Note: the PDK is modified. The flow below ran on IHP SG13G2 with a modified .lib file, in which the cells' delays, pin capacitances and power were randomly rescaled. The results are therefore not those of the original IHP SG13G2. The other PDK files (.lef, .gds, wire RC) are unchanged.

<file path="config.mk">
export PLATFORM = ihp-sg13g2
export DESIGN_NAME = alu_seq
export DESIGN_NICKNAME = d
export VERILOG_FILES = /design/src/rtl/alu_pkg.sv /design/src/rtl/alu_shift_unit.sv /design/src/rtl/alu_seq.sv
export SDC_FILE = /design/constraint.sdc
export NUM_CORES = 1
export LEC_CHECK = 0
export BUFFER_PORTS_ARGS = -buffer_cell sg13g2_buf_4
export CELL_PAD_IN_SITES_DETAIL_PLACEMENT = 1
export CELL_PAD_IN_SITES_GLOBAL_PLACEMENT = 2
export CORE_MARGIN = 25
export CORE_UTILIZATION = 43
export DETAILED_ROUTE_END_ITERATION = 6
export LIB_FILES = /design/modified/sg13g2_stdcell_typ_1p20V_25C.lib
export PLACE_DENSITY_LB_ADDON = 0.1
export SYNTH_ARGS = -nofsm -noshare
export SYNTH_HDL_FRONTEND = slang
export SYNTH_HIERARCHICAL = 1
export SYNTH_SLANG_ARGS = --single-unit
export TNS_END_PERCENT = 30
</file>
<file path="constraint.sdc">
create_clock -name i_clk -period 4.3 [get_ports i_clk]
set_input_delay 0 -clock i_clk [delete_from_list [all_inputs] [get_ports i_clk]]
set_output_delay 0 -clock i_clk [all_outputs]
set_load 0.005 [all_outputs]
</file>
<file path="src/rtl/alu_pkg.sv">
// +----------------------------------------------------------------------+
// | alu_pkg : opcodes and FSM state encoding shared by the sequential ALU |
// | rev 1.0                                                              |
// +----------------------------------------------------------------------+
`default_nettype none

package alu_pkg;

   localparam logic [5:0] OP_SLL = 6'b000000;
   localparam logic [5:0] OP_SRL = 6'b000010;
   localparam logic [5:0] OP_SRA = 6'b000011;
   localparam logic [5:0] OP_ADD = 6'b100000;
   localparam logic [5:0] OP_SUB = 6'b100010;
   localparam logic [5:0] OP_AND = 6'b100100;
   localparam logic [5:0] OP_OR  = 6'b100101;
   localparam logic [5:0] OP_XOR = 6'b100110;
   localparam logic [5:0] OP_NOR = 6'b100111;

   typedef enum logic [1:0] {
      ST_IDLE = 2'd0,
      ST_EXEC = 2'd1,
      ST_DONE = 2'd2
   } state_t;

endpackage

`default_nettype wire

</file>
<file path="src/rtl/alu_shift_unit.sv">
// +----------------------------------------------------------------------+
// | alu_shift_unit : iterative shifter, one bit per i_step while cnt != 0 |
// | rev 1.0                                                              |
// +----------------------------------------------------------------------+
`default_nettype none

module alu_shift_unit #(
   parameter int NB_DATA  = 8,
   parameter int NB_SHAMT = 3
) (
   input  logic                i_clk,
   input  logic                i_reset,
   input  logic                i_load,
   input  logic [NB_DATA-1:0]  i_value,
   input  logic [NB_SHAMT-1:0] i_shamt,
   input  logic                i_step,
   input  logic                i_dir,
   input  logic                i_arith,
   output logic [NB_DATA-1:0]  o_value,
   output logic                o_bit,
   output logic                o_done
);

   logic [NB_DATA-1:0]  value_q, value_d;
   logic [NB_SHAMT-1:0] cnt_q, cnt_d;
   logic                bit_q, bit_d;

   always_comb begin
      value_d = value_q;
      cnt_d   = cnt_q;
      bit_d   = bit_q;
      if (i_load) begin
         value_d = i_value;
         cnt_d   = i_shamt;
         bit_d   = 1'b0;
      end else if (i_step && (cnt_q != '0)) begin
         cnt_d = cnt_q - NB_SHAMT'(1);
         // i_dir: 0 = left, 1 = right; i_arith keeps the sign on right shifts
         if (i_dir) begin
            bit_d   = value_q[0];
            value_d = {i_arith & value_q[NB_DATA-1], value_q[NB_DATA-1:1]};
         end else begin
            bit_d   = value_q[NB_DATA-1];
            value_d = {value_q[NB_DATA-2:0], 1'b0};
         end
      end
   end

   always_ff @(posedge i_clk) begin
      if (i_reset) begin
         value_q <= '0;
         cnt_q   <= '0;
         bit_q   <= 1'b0;
      end else begin
         value_q <= value_d;
         cnt_q   <= cnt_d;
         bit_q   <= bit_d;
      end
   end

   assign o_value = value_q;
   assign o_bit   = bit_q;
   assign o_done  = (cnt_q == '0);

endmodule

`default_nettype wire

</file>
<file path="src/rtl/alu_seq.sv">
// +----------------------------------------------------------------------+
// | alu_seq : registered, handshaked ALU with iterative shifts            |
// | optional macro ALU_SIGNED_FLAGS_EN adds o_overflow / o_negative       |
// | rev 1.0                                                              |
// +----------------------------------------------------------------------+
`default_nettype none

module alu_seq
   import alu_pkg::*;
#(
   parameter int NB_DATA  = 8,
   parameter int NB_OP    = 6,
   parameter int NB_SHAMT = $clog2(NB_DATA)
) (
   input  logic               i_clk,
   input  logic               i_reset,
   input  logic [NB_DATA-1:0] i_data,
   input  logic               i_enable_1,
   input  logic               i_enable_2,
   input  logic               i_enable_3,
   input  logic               i_start,
   input  logic               i_ready,
   output logic               o_busy,
   output logic               o_valid,
   output logic [NB_DATA-1:0] o_data,
   output logic               o_carry,
   output logic               o_zero
`ifdef ALU_SIGNED_FLAGS_EN
  ,output logic               o_overflow,
   output logic               o_negative
`endif
);

   state_t             state_q, state_d;
   logic [NB_DATA-1:0] a_q, a_d, b_q, b_d, wa_q, wa_d, wb_q, wb_d;
   logic [NB_OP-1:0]   op_q, op_d, wop_q, wop_d;
   logic [NB_DATA-1:0] data_q, data_d;
   logic               carry_q, carry_d, zero_q, zero_d;
`ifdef ALU_SIGNED_FLAGS_EN
   logic               ovf_q, ovf_d, neg_q, neg_d, w_ovf;
`endif

   logic [NB_DATA-1:0] w_result, sh_value;
   logic [NB_DATA:0]   w_sum, w_diff;
   logic               w_carry, w_is_shift, sh_load, sh_step, sh_bit, sh_done;

   assign w_is_shift = (wop_q == NB_OP'(OP_SLL)) || (wop_q == NB_OP'(OP_SRL)) ||
                       (wop_q == NB_OP'(OP_SRA));

   alu_shift_unit #(.NB_DATA(NB_DATA), .NB_SHAMT(NB_SHAMT)) u_shift (
      .i_clk   (i_clk),
      .i_reset (i_reset),
      .i_load  (sh_load),
      .i_value (a_q),
      .i_shamt (b_q[NB_SHAMT-1:0]),
      .i_step  (sh_step),
      .i_dir   (wop_q != NB_OP'(OP_SLL)),
      .i_arith (wop_q == NB_OP'(OP_SRA)),
      .o_value (sh_value),
      .o_bit   (sh_bit),
      .o_done  (sh_done)
   );

   assign w_sum  = {1'b0, wa_q} + {1'b0, wb_q};
   assign w_diff = {1'b0, wa_q} - {1'b0, wb_q};

   always_comb begin
      w_result = '0;
      w_carry  = 1'b0;
      case (wop_q)
         NB_OP'(OP_ADD): {w_carry, w_result} = w_sum;
         NB_OP'(OP_SUB): begin
            w_result = w_diff[NB_DATA-1:0];
            w_carry  = ~w_diff[NB_DATA];
         end
         NB_OP'(OP_AND): w_result = wa_q & wb_q;
         NB_OP'(OP_OR):  w_result = wa_q | wb_q;
         NB_OP'(OP_XOR): w_result = wa_q ^ wb_q;
         NB_OP'(OP_NOR): w_result = ~(wa_q | wb_q);
         NB_OP'(OP_SLL), NB_OP'(OP_SRL), NB_OP'(OP_SRA): begin
            w_result = sh_value;
            w_carry  = sh_bit;
         end
         default: ;
      endcase
   end

`ifdef ALU_SIGNED_FLAGS_EN
   always_comb begin
      w_ovf = 1'b0;
      if (wop_q == NB_OP'(OP_ADD))
         w_ovf = (wa_q[NB_DATA-1] == wb_q[NB_DATA-1]) && (w_sum[NB_DATA-1] != wa_q[NB_DATA-1]);
      else if (wop_q == NB_OP'(OP_SUB))
         w_ovf = (wa_q[NB_DATA-1] != wb_q[NB_DATA-1]) && (w_diff[NB_DATA-1] != wa_q[NB_DATA-1]);
   end
`endif

   always_comb begin
      state_d = state_q;
      a_d     = a_q;
      b_d     = b_q;
      op_d    = op_q;
      wa_d    = wa_q;
      wb_d    = wb_q;
      wop_d   = wop_q;
      data_d  = data_q;
      carry_d = carry_q;
      zero_d  = zero_q;
`ifdef ALU_SIGNED_FLAGS_EN
      ovf_d   = ovf_q;
      neg_d   = neg_q;
`endif
      sh_load = 1'b0;
      sh_step = 1'b0;

      // operand registers are frozen while an op is executing
      if (state_q != ST_EXEC) begin
         if (i_enable_1)      a_d  = i_data;
         else if (i_enable_2) b_d  = i_data;
         else if (i_enable_3) op_d = i_data[NB_OP-1:0];
      end

      case (state_q)
         ST_IDLE: begin
            if (i_start) begin
               wa_d    = a_q;
               wb_d    = b_q;
               wop_d   = op_q;
               sh_load = 1'b1;
               state_d = ST_EXEC;
            end
         end
         ST_EXEC: begin
            if (w_is_shift && !sh_done) begin
               sh_step = 1'b1;
            end else begin
               data_d  = w_result;
               carry_d = w_carry;
               zero_d  = (w_result == '0);
`ifdef ALU_SIGNED_FLAGS_EN
               ovf_d   = w_ovf;
               neg_d   = w_result[NB_DATA-1];
`endif
               state_d = ST_DONE;
            end
         end
         ST_DONE: begin
            if (i_ready) state_d = ST_IDLE;
         end
         default: state_d = ST_IDLE;
      endcase
   end

   always_ff @(posedge i_clk) begin
      if (i_reset) begin
         state_q <= ST_IDLE;
         a_q     <= '0;
         b_q     <= '0;
         op_q    <= '0;
         wa_q    <= '0;
         wb_q    <= '0;
         wop_q   <= '0;
         data_q  <= '0;
         carry_q <= 1'b0;
         zero_q  <= 1'b0;
`ifdef ALU_SIGNED_FLAGS_EN
         ovf_q   <= 1'b0;
         neg_q   <= 1'b0;
`endif
      end else begin
         state_q <= state_d;
         a_q     <= a_d;
         b_q     <= b_d;
         op_q    <= op_d;
         wa_q    <= wa_d;
         wb_q    <= wb_d;
         wop_q   <= wop_d;
         data_q  <= data_d;
         carry_q <= carry_d;
         zero_q  <= zero_d;
`ifdef ALU_SIGNED_FLAGS_EN
         ovf_q   <= ovf_d;
         neg_q   <= neg_d;
`endif
      end
   end

   assign o_busy  = (state_q != ST_IDLE);
   assign o_valid = (state_q == ST_DONE);
   assign o_data  = data_q;
   assign o_carry = carry_q;
   assign o_zero  = zero_q;
`ifdef ALU_SIGNED_FLAGS_EN
   assign o_overflow = ovf_q;
   assign o_negative = neg_q;
`endif

endmodule

`default_nettype wire

</file>
<file path="ihp-sg13g2_excerpts/config.mk">
# From ihp-sg13g2/config.mk (excerpt)
# The design's config.mk overrides what is set with ?=.
export DONT_USE_CELLS += \
sg13g2_lgcp_1 \
sg13g2_sighold \
sg13g2_slgcp_1 \
sg13g2_dfrbp_2
export IO_PLACER_V ?= Metal2
export IO_PLACER_H ?= Metal3
export MIN_ROUTING_LAYER    ?= Metal2
export MAX_ROUTING_LAYER    ?= Metal5
</file>
<file path="ihp-sg13g2_excerpts/tech.lef">
# From ihp-sg13g2/lef/sg13g2_tech.lef (excerpt)
LAYER Metal2
  TYPE ROUTING ;
  DIRECTION VERTICAL ;
  PITCH 0.48 ;
  WIDTH 0.20 ;
END Metal2
LAYER Metal3
  TYPE ROUTING ;
  DIRECTION HORIZONTAL ;
  PITCH 0.42 ;
  WIDTH 0.20 ;
END Metal3
LAYER Metal4
  TYPE ROUTING ;
  DIRECTION VERTICAL ;
  PITCH 0.48 ;
  WIDTH 0.20 ;
END Metal4
LAYER Metal5
  TYPE ROUTING ;
  DIRECTION HORIZONTAL ;
  PITCH 0.42 ;
  WIDTH 0.20 ;
END Metal5
# From ihp-sg13g2/lef/sg13g2_stdcell.lef (excerpt)
SITE CoreSite
  CLASS CORE ;
  SIZE 0.48 BY 3.78 ;
END CoreSite
</file>
<file path="ihp-sg13g2_excerpts/setRC.tcl">
# From ihp-sg13g2/setRC.tcl (excerpt)
# Resistance in kohm and capacitance in pF, per um of wire. Final timing uses extracted values instead.
set_layer_rc -layer Metal2 -resistance 2.53519E-03 -capacitance 1.69121E-04
set_layer_rc -layer Metal3 -resistance 1.54329E-03 -capacitance 1.82832E-04
set_layer_rc -layer Metal4 -resistance 6.31424E-04 -capacitance 1.66454E-04
set_layer_rc -layer Metal5 -resistance 6.84051E-04 -capacitance 8.57431E-05
set_wire_rc -signal -resistance 2.07259E-03 -capacitance 1.73072E-04
set_wire_rc -clock -resistance 2.48603E-03 -capacitance 1.44812E-04
</file>
<file path="ihp-sg13g2_excerpts/modified/cells.lib">
/* modified .lib (not the original values) */
/* Excerpt of the modified library that the flow read. Cells: for some kinds of gate, the type with
   the most instances after synthesis. It also covers part of the worst setup path after synthesis.
   Delay tables are given for some arcs of that path, cut to the rows and columns near its slews and
   loads. The other tables are samples, cut to their first index points. Everything else is left
   out. */
/* /design/modified/sg13g2_stdcell_typ_1p20V_25C.lib (modified) */
library (sg13g2_stdcell_typ_1p20V_25C) {
  delay_model : table_lookup;
  capacitive_load_unit (1,pf);
  leakage_power_unit : "1pW";
  time_unit : "1ns";
  voltage_unit : "1V";
  input_threshold_pct_fall : 50;
  input_threshold_pct_rise : 50;
  nom_voltage : 1.2;
  output_threshold_pct_fall : 50;
  output_threshold_pct_rise : 50;
  slew_lower_threshold_pct_fall : 20;
  slew_lower_threshold_pct_rise : 20;
  slew_upper_threshold_pct_fall : 80;
  slew_upper_threshold_pct_rise : 80;
  power_lut_template (POWER_7x7ds1) {
    variable_1 : input_transition_time;
    variable_2 : total_output_net_capacitance;
  }
  lu_table_template (TIMING_DELAY_7x7ds1) {
    variable_1 : input_net_transition;
    variable_2 : total_output_net_capacitance;
  }
  power_lut_template (passive_POWER_7x1ds1) {
    variable_1 : input_transition_time;
  }
  cell (sg13g2_a21oi_1) {
    area : 9.072;
    cell_leakage_power : 60.6728;
    pin (Y) {
      direction : "output";
      function : "!((A1*A2)+B1)";
      timing () {
        related_pin : "A2";
        timing_sense : negative_unate;
        timing_type : combinational;
        cell_fall (TIMING_DELAY_7x7ds1) {
          index_1 ("0.174, 0.3294, 0.6408");
          index_2 ("0.001, 0.0234, 0.039");
          values ( \
            "0.0887122, 0.201685, 0.26681", \
            "0.114252, 0.253419, 0.326109", \
            "0.148984, 0.334478, 0.423184" \
          );
        }
      }
      internal_power () {
        related_pin : "B1";
        rise_power (POWER_7x7ds1) {
          index_1 ("0.0186, 0.0966");
          index_2 ("0.001, 0.0234, 0.039");
          values ( \
            "0.00160949, 0.00193062, 0.00190099", \
            "0.00156683, 0.00175201, 0.00178648" \
          );
        }
      }
    }
    pin (A1) {
      direction : "input";
      capacitance : 0.0039181;
    }
    pin (A2) {
      direction : "input";
      capacitance : 0.00396434;
    }
    pin (B1) {
      direction : "input";
      capacitance : 0.00374178;
    }
  }
  cell (sg13g2_a21oi_2) {
    area : 14.5152;
    pin (Y) {
      direction : "output";
      function : "!((A1*A2)+B1)";
      timing () {
        related_pin : "A2";
        timing_sense : negative_unate;
        timing_type : combinational;
        cell_fall (TIMING_DELAY_7x7ds1) {
          index_1 ("0.0186, 0.0966, 0.174");
          index_2 ("0.001, 0.0468");
          values ( \
            "0.0395033, 0.133787", \
            "0.0666395, 0.170053", \
            "0.0840375, 0.201353" \
          );
        }
      }
    }
    pin (A1) {
      direction : "input";
      capacitance : 0.00755695;
    }
    pin (A2) {
      direction : "input";
      capacitance : 0.00790436;
    }
    pin (B1) {
      direction : "input";
      capacitance : 0.00733214;
    }
  }
  cell (sg13g2_and2_1) {
    area : 9.072;
    cell_leakage_power : 145.867;
    pin (X) {
      direction : "output";
      function : "(A*B)";
      timing () {
        related_pin : "A";
        timing_sense : positive_unate;
        timing_type : combinational;
        cell_rise (TIMING_DELAY_7x7ds1) {
          index_1 ("0.0186, 0.0966");
          index_2 ("0.001, 0.0234, 0.039");
          values ( \
            "0.0543639, 0.110767, 0.146604", \
            "0.0807595, 0.137961, 0.173735" \
          );
        }
      }
    }
    pin (A) {
      direction : "input";
      capacitance : 0.00221203;
    }
    pin (B) {
      direction : "input";
      capacitance : 0.00220642;
    }
  }
  cell (sg13g2_buf_1) {
    area : 7.2576;
    cell_leakage_power : 68.3965;
    pin (X) {
      direction : "output";
      function : "A";
    }
    pin (A) {
      direction : "input";
      capacitance : 0.00262553;
    }
  }
  cell (sg13g2_buf_16) {
    area : 45.36;
    pin (X) {
      direction : "output";
      function : "A";
      timing () {
        related_pin : "A";
        timing_sense : positive_unate;
        timing_type : combinational;
        cell_rise (TIMING_DELAY_7x7ds1) {
          index_1 ("0.0186, 0.0966");
          index_2 ("0.001, 0.3744, 0.624");
          values ( \
            "0.0509323, 0.118247, 0.158343", \
            "0.0851851, 0.153586, 0.193597" \
          );
        }
      }
    }
    pin (A) {
      direction : "input";
      capacitance : 0.0197779;
    }
  }
  cell (sg13g2_dfrbpq_1) {
    area : 48.9888;
    cell_leakage_power : 433.939;
    pin (Q) {
      direction : "output";
      function : "IQ";
      timing () {
        related_pin : "CLK";
        timing_sense : non_unate;
        timing_type : rising_edge;
        cell_rise (TIMING_DELAY_7x7ds1) {
          index_1 ("0.0186, 0.0966");
          index_2 ("0.001, 0.0234");
          values ( \
            "0.165691, 0.234849", \
            "0.205516, 0.275284" \
          );
        }
      }
    }
    pin (CLK) {
      direction : "input";
      capacitance : 0.0025758;
      internal_power () {
        rise_power (passive_POWER_7x1ds1) {
          index_1 ("0.0186, 0.0966, 0.174");
          values ( \
            "0.00983165, 0.00948784, 0.00951134" \
          );
        }
      }
    }
    pin (D) {
      direction : "input";
      capacitance : 0.00132025;
    }
    pin (RESET_B) {
      direction : "input";
      capacitance : 0.00473059;
    }
    ff (IQ,IQN) {
      clear : "RESET_B'";
      clocked_on : "CLK";
      next_state : "D";
    }
  }
  cell (sg13g2_inv_1) {
    area : 5.4432;
    cell_leakage_power : 55.4428;
    pin (Y) {
      direction : "output";
      function : "!(A)";
      timing () {
        related_pin : "A";
        timing_sense : negative_unate;
        timing_type : combinational;
        cell_rise (TIMING_DELAY_7x7ds1) {
          index_1 ("0.0186, 0.0966, 0.174");
          index_2 ("0.001, 0.0234");
          values ( \
            "0.0158348, 0.0653706", \
            "0.0306717, 0.0980818", \
            "0.0380837, 0.123993" \
          );
        }
      }
    }
    pin (A) {
      direction : "input";
      capacitance : 0.00263805;
    }
  }
  cell (sg13g2_mux2_1) {
    area : 18.144;
    cell_leakage_power : 157.657;
    pin (X) {
      direction : "output";
      function : "(!S*A0)+(S*A1)";
      timing () {
        related_pin : "A0";
        timing_sense : positive_unate;
        timing_type : combinational;
        cell_rise (TIMING_DELAY_7x7ds1) {
          index_1 ("0.0186, 0.0966, 0.174");
          index_2 ("0.001, 0.0234");
          values ( \
            "0.0800954, 0.151691", \
            "0.1161, 0.188033", \
            "0.1406, 0.213439" \
          );
        }
      }
    }
    pin (A0) {
      direction : "input";
      capacitance : 0.00342008;
    }
    pin (A1) {
      direction : "input";
      capacitance : 0.00354807;
    }
    pin (S) {
      direction : "input";
      capacitance : 0.00621188;
    }
  }
  cell (sg13g2_nand2_1) {
    area : 7.2576;
    cell_leakage_power : 56.8719;
    pin (Y) {
      direction : "output";
      function : "!(A*B)";
      internal_power () {
        related_pin : "B";
        rise_power (POWER_7x7ds1) {
          index_1 ("0.0186, 0.0966");
          index_2 ("0.001, 0.0234");
          values ( \
            "0.00174552, 0.00187754", \
            "0.00160901, 0.00175573" \
          );
        }
      }
    }
    pin (A) {
      direction : "input";
      capacitance : 0.00294365;
    }
    pin (B) {
      direction : "input";
      capacitance : 0.00303768;
    }
  }
  cell (sg13g2_nand4_1) {
    area : 10.8864;
    pin (Y) {
      direction : "output";
      function : "!(A*B*C*D)";
      timing () {
        related_pin : "D";
        timing_sense : negative_unate;
        timing_type : combinational;
        cell_fall (TIMING_DELAY_7x7ds1) {
          index_1 ("0.0186, 0.0966, 0.174");
          index_2 ("0.001, 0.0234, 0.039");
          values ( \
            "0.0871041, 0.273935, 0.402611", \
            "0.114234, 0.304484, 0.43354", \
            "0.132825, 0.329108, 0.458728" \
          );
        }
      }
    }
    pin (A) {
      direction : "input";
      capacitance : 0.00292845;
    }
    pin (B) {
      direction : "input";
      capacitance : 0.00307055;
    }
    pin (C) {
      direction : "input";
      capacitance : 0.00308965;
    }
    pin (D) {
      direction : "input";
      capacitance : 0.00305933;
    }
  }
  cell (sg13g2_nor2_1) {
    area : 7.2576;
    cell_leakage_power : 39.8033;
    pin (Y) {
      direction : "output";
      function : "!(A+B)";
    }
    pin (A) {
      direction : "input";
      capacitance : 0.00322312;
    }
    pin (B) {
      direction : "input";
      capacitance : 0.0030942;
    }
  }
  cell (sg13g2_nor4_2) {
    area : 21.7728;
    pin (Y) {
      direction : "output";
      function : "!(A+B+C+D)";
      timing () {
        related_pin : "C";
        timing_sense : negative_unate;
        timing_type : combinational;
        cell_rise (TIMING_DELAY_7x7ds1) {
          index_1 ("0.0186, 0.0966");
          index_2 ("0.001, 0.0468");
          values ( \
            "0.061298, 0.245559", \
            "0.0771606, 0.263061" \
          );
        }
      }
    }
    pin (A) {
      direction : "input";
      capacitance : 0.00610441;
    }
    pin (B) {
      direction : "input";
      capacitance : 0.00606019;
    }
    pin (C) {
      direction : "input";
      capacitance : 0.00601238;
    }
    pin (D) {
      direction : "input";
      capacitance : 0.00586601;
    }
  }
  cell (sg13g2_o21ai_1) {
    area : 9.072;
    cell_leakage_power : 60.7872;
    pin (Y) {
      direction : "output";
      function : "!((A1+A2)*B1)";
      timing () {
        related_pin : "A2";
        timing_sense : negative_unate;
        timing_type : combinational;
        cell_rise (TIMING_DELAY_7x7ds1) {
          index_1 ("0.0186, 0.0966, 0.174");
          index_2 ("0.001, 0.0234");
          values ( \
            "0.061408, 0.227182", \
            "0.0922923, 0.264592", \
            "0.113969, 0.301135" \
          );
        }
      }
    }
    pin (A1) {
      direction : "input";
      capacitance : 0.00323669;
    }
    pin (A2) {
      direction : "input";
      capacitance : 0.00320698;
    }
    pin (B1) {
      direction : "input";
      capacitance : 0.00308124;
    }
  }
  cell (sg13g2_or4_1) {
    area : 14.5152;
    cell_leakage_power : 76.9476;
    pin (X) {
      direction : "output";
      function : "(A+B+C+D)";
      timing () {
        related_pin : "A";
        timing_sense : positive_unate;
        timing_type : combinational;
        cell_rise (TIMING_DELAY_7x7ds1) {
          index_1 ("0.0186, 0.0966, 0.174");
          index_2 ("0.001, 0.0234");
          values ( \
            "0.051338, 0.104265", \
            "0.0840788, 0.13689", \
            "0.106703, 0.160453" \
          );
        }
      }
    }
    pin (A) {
      direction : "input";
      capacitance : 0.00245846;
    }
    pin (B) {
      direction : "input";
      capacitance : 0.00237229;
    }
    pin (C) {
      direction : "input";
      capacitance : 0.00234117;
    }
    pin (D) {
      direction : "input";
      capacitance : 0.00226318;
    }
  }
  cell (sg13g2_tiehi) {
    area : 7.2576;
    cell_leakage_power : 31.9364;
    pin (L_HI) {
      direction : "output";
      function : "1";
    }
  }
  cell (sg13g2_xor2_1) {
    area : 14.5152;
    cell_leakage_power : 170.032;
    pin (X) {
      direction : "output";
      function : "(A^B)";
      timing () {
        related_pin : "A";
        timing_sense : non_unate;
        timing_type : combinational;
        cell_rise (TIMING_DELAY_7x7ds1) {
          index_1 ("0.0186, 0.0966");
          index_2 ("0.001, 0.0234");
          values ( \
            "0.0387593, 0.12584", \
            "0.0576441, 0.147686" \
          );
        }
      }
    }
    pin (A) {
      direction : "input";
      capacitance : 0.00723904;
    }
    pin (B) {
      direction : "input";
      capacitance : 0.00647087;
    }
  }
}
</file>
Results with the modified .lib:
---- Cells and area after synthesis, for the excerpt's cell types ----
instances and area
  cell type         count  area of all instances (µm²)
  nand2_1           112    812.9
  a21oi_1           78     707.6
  dfrbpq_1          68     3331.2
  o21ai_1           44     399.2
  buf_1             30     217.7
  nor2_1            30     217.7
  inv_1             25     136.1
  and2_1            15     136.1
  mux2_1            11     199.6
  xor2_1            10     145.2
  nand4_1           7      76.2
  or4_1             3      43.5
  tiehi             2      14.5
  buf_16            1      45.4
  nor4_2            1      21.8
  a21oi_2           1      14.5
  other types (26)  140    1719.8
  all cells         578    8239.0

---- Cell delays on the worst setup path before layout ----
OpenSTA, ideal clock, no wires.
start of the path
  path type ............................... register to register
  launch clock arrival .................... 0.0000 ns
arc by arc
  cell type  arc       transitions   slew at the input (ns)  output load (pF)  arc delay (ns)
  dfrbpq_1   CLK -> Q  rise -> rise  0.0000                  0.0201            0.2151
  buf_16     A -> X    rise -> rise  0.0959                  0.0267            0.0896
  nand2b_2   A_N -> Y  rise -> rise  0.0221                  0.0142            0.0938
  a21oi_2    A2 -> Y   rise -> fall  0.0488                  0.0139            0.0775
  a21o_2     A2 -> X   fall -> fall  0.0611                  0.0181            0.1669
  a221oi_1   A1 -> Y   fall -> rise  0.0516                  0.0208            0.2876
  a21oi_1    A2 -> Y   rise -> fall  0.3142                  0.0060            0.1421
  nor4_2     C -> Y    fall -> rise  0.0883                  0.0072            0.1006
  nand4_1    D -> Y    rise -> fall  0.0852                  0.0030            0.1274
  o21ai_1    A2 -> Y   fall -> rise  0.0956                  0.0013            0.0943
at the end point
  arrival ................................. 1.3949 ns
  required time ........................... 4.1618 ns
  path slack .............................. 2.7669 ns

Results with the modified .lib:
==> results_dict.tcl <==
set metrics [dict create \
    viasPerCell 6.06 \
    crit_slowest_cell "a221oi_1" \
    placementRows 36 \
    post-dp-hpwl_um 14400 \
    drt_iter0_markers 277 \
    hold_violations 0 \
    grt_pass1_wl_um 29500 \
    tap_cells 0 \
    io_pins 27 \
    netlist_instances 578 \
    syn_to_final_growth_pct 15.9 \
    rr_startpoint "wb_q[1]" \
    crit_required_ns 4.48 \
    power_uw 1310 \
    grt_pass1_vias 4513 \
    path_clk_slew_ns 0.03 \
    p_per_area_nw_per_um2 138 \
    yosys.area.top_type "dfrbpq_1" \
    setup_viol 0 \
    core_area_um2 18700 \
    ys_top_cells_by_area "dfrbpq_1 (40%), nand2_1 (9.9%), a21oi_1 (8.6%), o21ai_1 (4.8%), a221oi_1 (3.3%)" \
    hold_path_class "in2reg" \
    dieArea_um2 35500 \
    grt_max_degree 17 \
    cap_violations 0 \
    period_share 0.417 \
    fin_util 0.509 \
    cts_resized 0 \
    routed-wl-metal3_um 7920 \
    antenna_found_initial 0 \
    finalCriticalPeriod_ns 1.79 \
    ys_types 42 \
    crit_end "o_zero" \
    reg2reg_slack_ns 2.51 \
    clockBufferDepth 2 \
    cts.sinks 68 \
    drive_gt1_frac 0.0835 \
    die_h_um 188 \
    drt-metal2-wl_um 10100 \
    worstPathMaxFanout 8 \
    post_drt_wl_per_cell_um 26.1 \
    htree_levels 4 \
    setup_tns_ns 0 \
    crit_chain "nand2b_2 > a21oi_2 > a21o_2 > a221oi_1 > a221oi_1 > o21ai_1 > nand3_1 > o21ai_1" \
    relSlewSlack 0.822 \
    gp_congestion 0.491 \
    antenna_left 0 \
    irDropWorstVdd_v 0.00216 \
    drt-pass1-iter-count 5 \
    crit_arrival_ns 1.97 \
    cp_top_family "compound AO/OA/AOI/OAI gates" \
    cts_inserted_buffers 17 \
    yosysWarnings 4 \
    dp_cells 663 \
    critPathKind "reg2reg" \
    layout.nets 712 \
    max_freq_ghz 0.558 \
    path_depth 8 \
    start_kind "register" \
    drc 0 \
    floorplan.initialDensity 0.440 \
    grt_use_total 0.0711 \
    cts_tree "done" \
    ys_ff_latch 68 \
    drv_fanout 1 \
    fin_skew_ns 0.00389 \
    slew_violations 0 \
    fin_cells 707 \
    status "finished, violations left" \
    diodes 0 \
    metal4_length_um 360 \
    rsz0062_at_grt "no" \
    avgSynthCellArea_um2 14.3 \
    wirelength_um 18400 \
    netlist_area_um2 8240 \
    reg2reg_to "o_zero" \
    critPathBufInv 0 \
    slowest_delay_ns 0.38 \
    ys.flop_type "dfrbpq_1" \
    yosysSeqAreaShare 0.404 \
    via_count 4286 \
    clock_latency_ns 0.32 \
    port-buffer-count 26 \
    cts-root-buf "buf_4" \
    die_w_um 188 \
    critPathLaunch "wb_q[1]" \
    tightest_slew_ns 0.447 \
    ff2ff_path_depth 8 \
    leakage_uw 0.319 \
    overflow 0 \
    crit_path_end_kind "register" \
    synth_top_area_frac 0.404 \
    violations "max-fanout violations" \
]
[cells in the mapped netlist (all sizes together) (4+ instances only)]
| cell type | number |
|---|---|
| a22oi | 6 |
| a21oi | 79 |
| nor2 | 30 |
| xor2 | 10 |
| inv | 26 |
| nor3 | 15 |
| dfrbpq | 68 |
| nand2 | 113 |
| nand4 | 7 |
| nand2b | 16 |
| xnor2 | 7 |
| a221oi | 19 |
| and2 | 15 |
| o21ai | 44 |
| and3 | 8 |
| buf | 47 |
| a21o | 6 |
| nor2b | 15 |
| nand3 | 9 |
| nor4 | 4 |
| mux2 | 12 |
| and4 | 10 |
[final cells by class]
| cell class | instances | area [um2] |
|---|---|---|
| Fill cell | 1328 | 9200 |
| Multi-Input combinational cell | 435 | 4210 |
| Sequential cell | 68 | 3330 |
| Timing Repair Buffer | 81 | 913 |
| Tie cell | 68 | 494 |
| Clock buffer | 17 | 392 |
| Inverter | 26 | 143 |
| Clock inverter | 12 | 65.3 |
[flip-flops by register name (all words and copies together), names as in the netlist]
signal,count
a_q,8
b_q,8
o_data,8
u_shift/o_value,8
wa_q,8
wb_q,8
op_q,6
wop_q,6
u_shift/cnt_q,3
state_q,2
o_carry,1
o_zero,1
u_shift/o_bit,1
[what timing repair did]
| item | in CTS | in global routing |
|---|---|---|
| hold buffers | 15 | 0 |
| setup buffers | 0 | 0 |
| endpoints found under the hold margin | 35 | 0 |
| setup endpoints to repair | 0 | 0 |
[cells in the final DEF, fill, tap and decap left out, types with 16 or more instances in the layout]
master and count:
inv_1 37, tiehi 68, nor2_1 30, dfrbpq_1 68, a221oi_1 19, buf_4 27, buf_1 40, o21ai_1 44
nand2_1 112, buf_8 16, a21oi_1 78
[worst reg2reg max path: cells and delay by family (launching register included)]
family | cells | stage delay, ns
flip-flops | 1 | 0.28
AND/OR/NAND/NOR | 2 | 0.26
AO/OA/AOI/OAI | 6 | 1.11
[logic make-up after synthesis]
kind of cell,after synthesis,share of synthesized area
simple gates,252,0.268
compound gates,154,0.187
buf+inv,73,0.0828
flops,68,0.404
xor+xnor,17,0.0300
mux,12,0.0266
other cells,2,0.00176
[metrics by stage]
stage	setup WS (ns)	hold WS, ns	instance area (um2)
after detailed placement	2.51	0.150	8850
after CTS	2.51	0.148	9550
after floorplan	2.77	0.112	8720
final	2.51	0.156	9550
after global routing	2.36	0.142	9550
after global placement	2.62	0.147	8850
[per-layer routing]
metal,vias up,GRT usage,share of wire
Metal4,2,0,0.020
Metal3,69,0.108,0.43
Metal5,-,0,0.00027
Metal1,2222,-,-
Metal2,1993,0.185,0.55
[report_power, final]
part / total (uW) / switching [uW] / internal (uW)
logic: 143 / 98.9 / 43.7
registers: 813 / 18.2 / 795
clock network: 358 / 196 / 162
total: 1310 / 313 / 1000
[how the worst min path moves through the flow]
stage | startpoint | end | cells past startpoint
floorplan | i_data[0] | a_q[0] | 2
global placement | i_reset | o_data[0] | 2
detailed placement | i_reset | o_data[0] | 2
CTS | i_reset | o_data[0] | 3
global route | i_reset | o_data[0] | 3
finish | i_reset | o_data[0] | 3
No activity file was read; power rests on OpenSTA's default activity.
